$ cat config.mk
export PLATFORM = ihp-sg13g2
export DESIGN_NAME = positron_layer_serializer
export DESIGN_NICKNAME = d
export VERILOG_FILES = /design/src/rtl/positron_layer_serializer_pkg.sv /design/src/rtl/positron_layer_serializer_bank.sv /design/src/rtl/positron_layer_serializer.sv
export SDC_FILE = /design/constraint.sdc
export NUM_CORES = 1
export LEC_CHECK = 0
export BUFFER_PORTS_ARGS = -buffer_cell sg13g2_buf_2
export CAP_MARGIN = 20
export CORE_MARGIN = 25
export CORE_UTILIZATION = 30
export DETAILED_ROUTE_END_ITERATION = 7
export GPL_ROUTABILITY_DRIVEN = 0
export PLACE_DENSITY = 0.55
export SLEW_MARGIN = 0
export SYNTH_ARGS = -nofsm -noshare
export SYNTH_HDL_FRONTEND = slang
export SYNTH_SLANG_ARGS = --single-unit
$ cat constraint.sdc
create_clock -name clk -period 3.31 [get_ports clk]
set_input_delay 0.662 -clock clk [delete_from_list [all_inputs] [get_ports clk]]
set_output_delay 0.662 -clock clk [all_outputs]
set_load 0.03 [all_outputs]
$ cat src/rtl/positron_layer_serializer_pkg.sv
// Shared helpers for the positron layer datapath.
// log2() gives index widths for word counters, never narrower than one bit.
package posit_defines;

  function automatic int log2(input int value);
    int res;
    res = 1;
    for (int i = 1; i < 31; i++) begin
      if ((32'sd1 <<< i) < value) begin
        res = i + 1;
      end else begin
        res = res;
      end
    end
    return res;
  endfunction

endpackage

$ cat src/rtl/positron_layer_serializer_bank.sv
// One frame buffer: captures a whole layer output in one write,
// then presents the word selected by rd_idx.
module layer_frame_bank
  import posit_defines::*;
#(
  parameter int POSIT_WIDTH  = 4,
  parameter int NB_POSITRONS = 16,
  localparam int IDX_W       = log2(NB_POSITRONS)
) (
  input  logic                                clk,
  input  logic                                rst,
  input  logic                                we,
  input  logic [NB_POSITRONS*POSIT_WIDTH-1:0] wdata,
  input  logic [IDX_W-1:0]                    rd_idx,
  output logic [POSIT_WIDTH-1:0]              rdata
);

  logic [NB_POSITRONS-1:0][POSIT_WIDTH-1:0] mem_r;

  // bank storage, whole frame written at once
  always_ff @(posedge clk or posedge rst) begin
    if (rst) begin
      mem_r <= '0;
    end else if (we) begin
      mem_r <= wdata;
    end else begin
      mem_r <= mem_r;
    end
  end

  // word select; compare-based so a one-word bank needs no special casing
  always_comb begin
    rdata = {POSIT_WIDTH{1'b0}};
    for (int i = 0; i < NB_POSITRONS; i++) begin
      if (rd_idx == IDX_W'(i)) begin
        rdata = mem_r[i];
      end else begin
        rdata = rdata;
      end
    end
  end

endmodule

$ cat src/rtl/positron_layer_serializer.sv
// Collects a lock-stepped layer's parallel outputs into a ping-pong buffer
// and re-emits each frame as a serial posit stream with sow/eow markers.
module positron_layer_serializer
  import posit_defines::*;
#(
  parameter int POSIT_WIDTH  = 4,
  parameter int NB_POSITRONS = 16
) (
  input  logic                                clk,
  input  logic                                rst,
  output logic                                rtr_o,
  input  logic [NB_POSITRONS-1:0]             rts_i,
  input  logic [NB_POSITRONS-1:0]             eow_i,
  input  logic [NB_POSITRONS*POSIT_WIDTH-1:0] posit_i,
  input  logic                                rtr_i,
  output logic                                rts_o,
  output logic                                sow_o,
  output logic                                eow_o,
  output logic [POSIT_WIDTH-1:0]              posit_o
);

  localparam int IDX_W = log2(NB_POSITRONS);
  localparam logic [IDX_W-1:0] IDX_LAST = IDX_W'(NB_POSITRONS - 1);

  logic [1:0]             bank_full_r, bank_full_s;
  logic                   wr_sel_r, wr_sel_s;
  logic                   rd_sel_r, rd_sel_s;
  logic [IDX_W-1:0]       idx_r, idx_s;
  logic                   partial_seen;
  logic                   cap_s, xfer_s, last_s, partial_s;
  logic [POSIT_WIDTH-1:0] rdata0_s, rdata1_s;
  logic                   eow_unused_s;

  // positrons only raise rts with eow, so eow_i carries no extra information
  assign eow_unused_s = ^eow_i;

  assign rtr_o     = ~bank_full_r[wr_sel_r];
  assign rts_o     = bank_full_r[rd_sel_r];
  assign cap_s     = rtr_o & (&rts_i);
  assign partial_s = (|rts_i) & ~(&rts_i);
  assign xfer_s    = rts_o & rtr_i;
  assign last_s    = (idx_r == IDX_LAST);

  layer_frame_bank #(
    .POSIT_WIDTH  (POSIT_WIDTH),
    .NB_POSITRONS (NB_POSITRONS)
  ) u_bank0 (
    .clk    (clk),
    .rst    (rst),
    .we     (cap_s & ~wr_sel_r),
    .wdata  (posit_i),
    .rd_idx (idx_r),
    .rdata  (rdata0_s)
  );

  layer_frame_bank #(
    .POSIT_WIDTH  (POSIT_WIDTH),
    .NB_POSITRONS (NB_POSITRONS)
  ) u_bank1 (
    .clk    (clk),
    .rst    (rst),
    .we     (cap_s & wr_sel_r),
    .wdata  (posit_i),
    .rd_idx (idx_r),
    .rdata  (rdata1_s)
  );

  // next-state for buffer control; capture and release may hit both banks in one cycle
  always_comb begin
    bank_full_s = bank_full_r;
    wr_sel_s    = wr_sel_r;
    rd_sel_s    = rd_sel_r;
    idx_s       = idx_r;
    if (cap_s) begin
      bank_full_s[wr_sel_r] = 1'b1;
      wr_sel_s              = ~wr_sel_r;
    end else begin
      wr_sel_s = wr_sel_r;
    end
    if (xfer_s && last_s) begin
      bank_full_s[rd_sel_r] = 1'b0;
      rd_sel_s              = ~rd_sel_r;
      idx_s                 = {IDX_W{1'b0}};
    end else if (xfer_s) begin
      idx_s = idx_r + IDX_W'(1);
    end else begin
      idx_s = idx_r;
    end
  end

  // control registers
  always_ff @(posedge clk or posedge rst) begin
    if (rst) begin
      bank_full_r <= 2'b00;
      wr_sel_r    <= 1'b0;
      rd_sel_r    <= 1'b0;
      idx_r       <= {IDX_W{1'b0}};
    end else begin
      bank_full_r <= bank_full_s;
      wr_sel_r    <= wr_sel_s;
      rd_sel_r    <= rd_sel_s;
      idx_r       <= idx_s;
    end
  end

  // sticky flag for a layer that fell out of lock-step
  always_ff @(posedge clk or posedge rst) begin
    if (rst) begin
      partial_seen <= 1'b0;
    end else if (partial_s) begin
      partial_seen <= 1'b1;
    end else begin
      partial_seen <= partial_seen;
    end
  end

  // serial output, zeroed whenever no word is offered
  always_comb begin
    posit_o = {POSIT_WIDTH{1'b0}};
    sow_o   = 1'b0;
    eow_o   = 1'b0;
    if (rts_o) begin
      posit_o = rd_sel_r ? rdata1_s : rdata0_s;
      sow_o   = (idx_r == {IDX_W{1'b0}});
      eow_o   = last_s;
    end else begin
      posit_o = {POSIT_WIDTH{1'b0}};
    end
  end

endmodule

==> reports/results.tsv <==
stage	metric	value	unit
final_layout	fraction of layout cells with a size suffix above 1	0.219	
worst_hold_path	Hold WC Path Type	register to register	
synth	Mapped Area	12100	µm²
drt	Final ANT Viol Nets	0	
clock_tree	Max Root-Sink Buffers	3	
worst_setup_path	Crit path depth	9	
global_route	Metal2 GRT Util	0.138	
worst_setup_path	Critical Path Start	idx_r[2]	
synth	share of the synthesized area in the top cell type	0.549	
power	peak supply drop	14.7	mV
place	Placement Setup Slack	893	ps
power	Comb pwr share	0.016	
synth	largest family of logic cells by synthesized area	multiplexers	
synth	Synth Flop Type	dfrbpq_1	
synth	Yosys top cell by area	dfrbpq_1	
sta	Final min period	2820	ps
sta	pins over their slew limit	0	
synth	top post-synthesis cells by area	dfrbpq_1 (55%), mux2_1 (22%), nand3_1 (2.3%), buf_16 (2.2%), a22oi_1 (2.1%)	
global_route	largest net degree at the start of global routing	17	
floorplan	tap cells	0	
synth	Yosys reg bits	136	
synth	Ys Warns	1	
worst_setup_path	crit-path max FO	8	
synth	xor and xnor fraction of the mapped netlist area	0.00717	
worst_setup_path	CP cell instances	buf_1, buf_1, buf_1, mux2_1, nand3_1, nand4_1, nor3_1, a221oi_1, buf_2	
drt	DRT Wirelength	27.7	mm
sta	worst hold slack	315	ps
clock_tree	Hold Buf Count CTS	0	
global_route	Metal3 Use GR	0.0989	
power	Reg power frac	0.513	
clock_tree	Worst-path clk slew	20	ps
floorplan	Die W	251	µm
power	leakage power	1.66	µW
clock_tree	TritonCTS clock tree	built	
power	internal power	3690	µW
synth	syn avg cell area	23.2	µm²
final_layout	nets@finish	792	
worst_setup_path	critical path type	register to output port	
clock_tree	Clock Latency Late Sink	370	ps
run	Max Cap Viol	0	
clock_tree	Root Buffer	buf_8	
sta	max-fanout violation count	1	
worst_setup_path	CP max-delay cell	dfrbpq_1	
worst_setup_path	CP Capture Point	posit_o[2]	
floorplan	die area	63100	µm²
final_layout	Layout Area Growth over Synthesis	17.8	%
worst_setup_path	CP peak stage delay	300	ps
global_route	Top Usage Layer GRT	Metal2	
floorplan	io pins	107	
final_layout	fill cell count	2456	
worst_setup_path	Reg2Reg Depth	7	
drt	DRC violations left	0	
worst_setup_path	Crit Reg-Reg Startpoint	wr_sel_r	
worst_setup_path	Crit. End Element	output port	
sta	Final Cycle Share	0.853	
worst_hold_path	Worst Min Path Start	u_bank0.mem_r[11]	
worst_setup_path	CP top delay family	buffers and inverters	
drt	via count	4684	
synth	syn_nets	623	
sta	Final Hold Fails	0	
worst_setup_path	worst path bufs/invs	4	
sta	Slew @ Worst Pin	363	ps
global_route	Congestion Overflow GR	0	
worst_setup_path	critical path arrival	2160	ps
synth	Compound-Gate Fraction of Synth Area	0.0503	
power	switching share of power	0.149	
floorplan	Die Ht	251	µm
synth	post-synth cell types	33	
floorplan	initial core utilization	0.308	
global_route	GRT Total Usage	0.0586	
sta	Clock Skews	5.26	ps
drt	Iter 0 DRT Violations	198	
clock_tree	total CTS buffers	49	
sta	relative slew slack	0.855	
clock_tree	H-tree Lvls	5	
run_status	violations in the final reports	max-fanout violations	
synth	Synth Instances	524	
worst_setup_path	CP dominant cell by count	buf_1	
sta	Setup TNS	0	ps
final_layout	design area	14300	µm²
global_route	vias in the first global route	5220	
clock_tree	post-CTS setup buffers	0	
worst_setup_path	crit path launch type	register	
clock_tree	PostCTS Resize Cnt	0	
power	Net Sw Power	645	µW
synth	mux contribution to synthesized area	0.240	
worst_setup_path	Req. time, crit path	2650	ps
place	HPWL after DPL	22.0	mm
power	clock power share	0.472	
floorplan	row count	52	
drt	drt via density	6.70	
synth	Commonest cells post-synth	mux2_1 (150), dfrbpq_1 (136), nand3_1 (31), a22oi_1 (23), nand2_1 (17)	
global_route	initial antenna violation count	0	
worst_setup_path	worst r2r dst	u_bank1.mem_r[30]	
synth	most common cell in the netlist	mux2_1	
drt	drt wl/cell	39.6	µm
sta	Final Setup Violations	0	
global_route	global-route wire length before repair	40.9	mm
power	P per Cell Area	303	nW/µm²
synth	sequential share of the synthesized area	0.549	
sta	unrepaired setup endpoints after global routing	false	
global_route	Metal4 Usage GRT	0.00145	
place	Placed Area	12800	µm²
sta	worst setup margin	487	ps
sta	Max Fclk	0.354	GHz
place	PortBufs	90	
floorplan	area of the core	39400	µm²
worst_setup_path	Worst R2R Setup Slack	1590	ps
clock_tree	CTS sink count	136	
drt	TritonRoute pass-1 iters	4	
synth	simple-gate share of the synthesized area	0.0916	
final_layout	ANT cells	0	
run_status	status	complete, but fails checks	
==> cells by family (layout without fill, tap and decap cells) <==
logic type             after synthesis  count (layout)
AND/OR/NAND/NOR                    121             121
XOR/XNOR                             6               6
flip-flops                         136             136
buffers and inverters               48             223
multiplexers                       155             155
AO/OA/AOI/OAI                       58              58
==> worst register-to-register path: stages (launching register included) <==
cell      delay (ps)
dfrbpq_1         220
mux2_1           210
nor3_2           140
nand3_1          280
buf_2            210
buf_1            170
buf_1            210
mux2_1           180
==> placed cells by master, fill, tap and decap left out, types with 2 or more instances in the layout <==
| cell | count |
|---|---|
| mux2_1 | 150 |
| dfrbpq_1 | 136 |
| buf_2 | 93 |
| buf_1 | 62 |
| buf_8 | 33 |
| nand3_1 | 31 |
| a22oi_1 | 23 |
| nand2_1 | 17 |
| inv_1 | 16 |
| buf_16 | 16 |
| o21ai_1 | 15 |
| nor2b_1 | 14 |
| a21oi_1 | 12 |
| nand4_1 | 11 |
| and2_1 | 11 |
| nor2_1 | 10 |
| nor3_1 | 8 |
| a221oi_1 | 7 |
| xnor2_1 | 6 |
| nor4_1 | 5 |
| mux4_1 | 5 |
| or2_1 | 3 |
| nor2b_2 | 3 |
| and3_1 | 2 |
| nor2_2 | 2 |
==> worst min path at each step <==
stage,depth (start not counted),slack [ps],to
6_report,1,310,u_bank0.mem_r[11]
5_1_grt,1,320,u_bank0.mem_r[11]
3_3_place_gp,1,310,wr_sel_r
3_5_place_dp,1,310,wr_sel_r
2_1_floorplan,2,280,bank_full_r[1]
4_1_cts,1,320,u_bank0.mem_r[54]
==> final cells by class <==
cell class	count	area [µm²]	area share
inverters	10	61.7	0.00431
clock inverters	8	43.5	0.00304
repair buffers	156	1310	0.0915
multi-input cells	340	4720	0.330
flip-flops and latches	136	6660	0.466
clock buffers	49	1500	0.105
==> sequential cells by signal (all words and copies together) (netlist names) <==
signal / cells
bank_full_r: 2
u_bank1.mem_r: 64
idx_r: 4
u_bank0.mem_r: 64
rd_sel_r: 1
wr_sel_r: 1
==> power groups by stage <==
stage	registers, µW	clock network [µW]	logic, µW
global placement	2240	0	66.5
CTS	2220	2050	69.7
global route	2220	2140	75.5
floorplan	2250	0	16.1
detailed placement	2240	0	69.4
finish	2220	2040	68.5
==> per-stage QoR <==
stage | power (µW) | instances | utilization
after floorplan | 2270 | 524 | -
after global placement | 2310 | 642 | 0.323
after detailed placement | 2310 | 642 | 0.323
after CTS | 4350 | 699 | 0.363
after global routing | 4430 | 699 | 0.363
final | 4340 | 699 | 0.363
==> per-layer routing <==
metal	part of all wire	routed length [µm]	vias up
Metal2	0.50	13900	2196
Metal5	0.00076	21	-
Metal1	-	-	2383
Metal4	0.029	797	2
Metal3	0.47	13000	103
No activity file was read; power rests on OpenSTA's default activity.
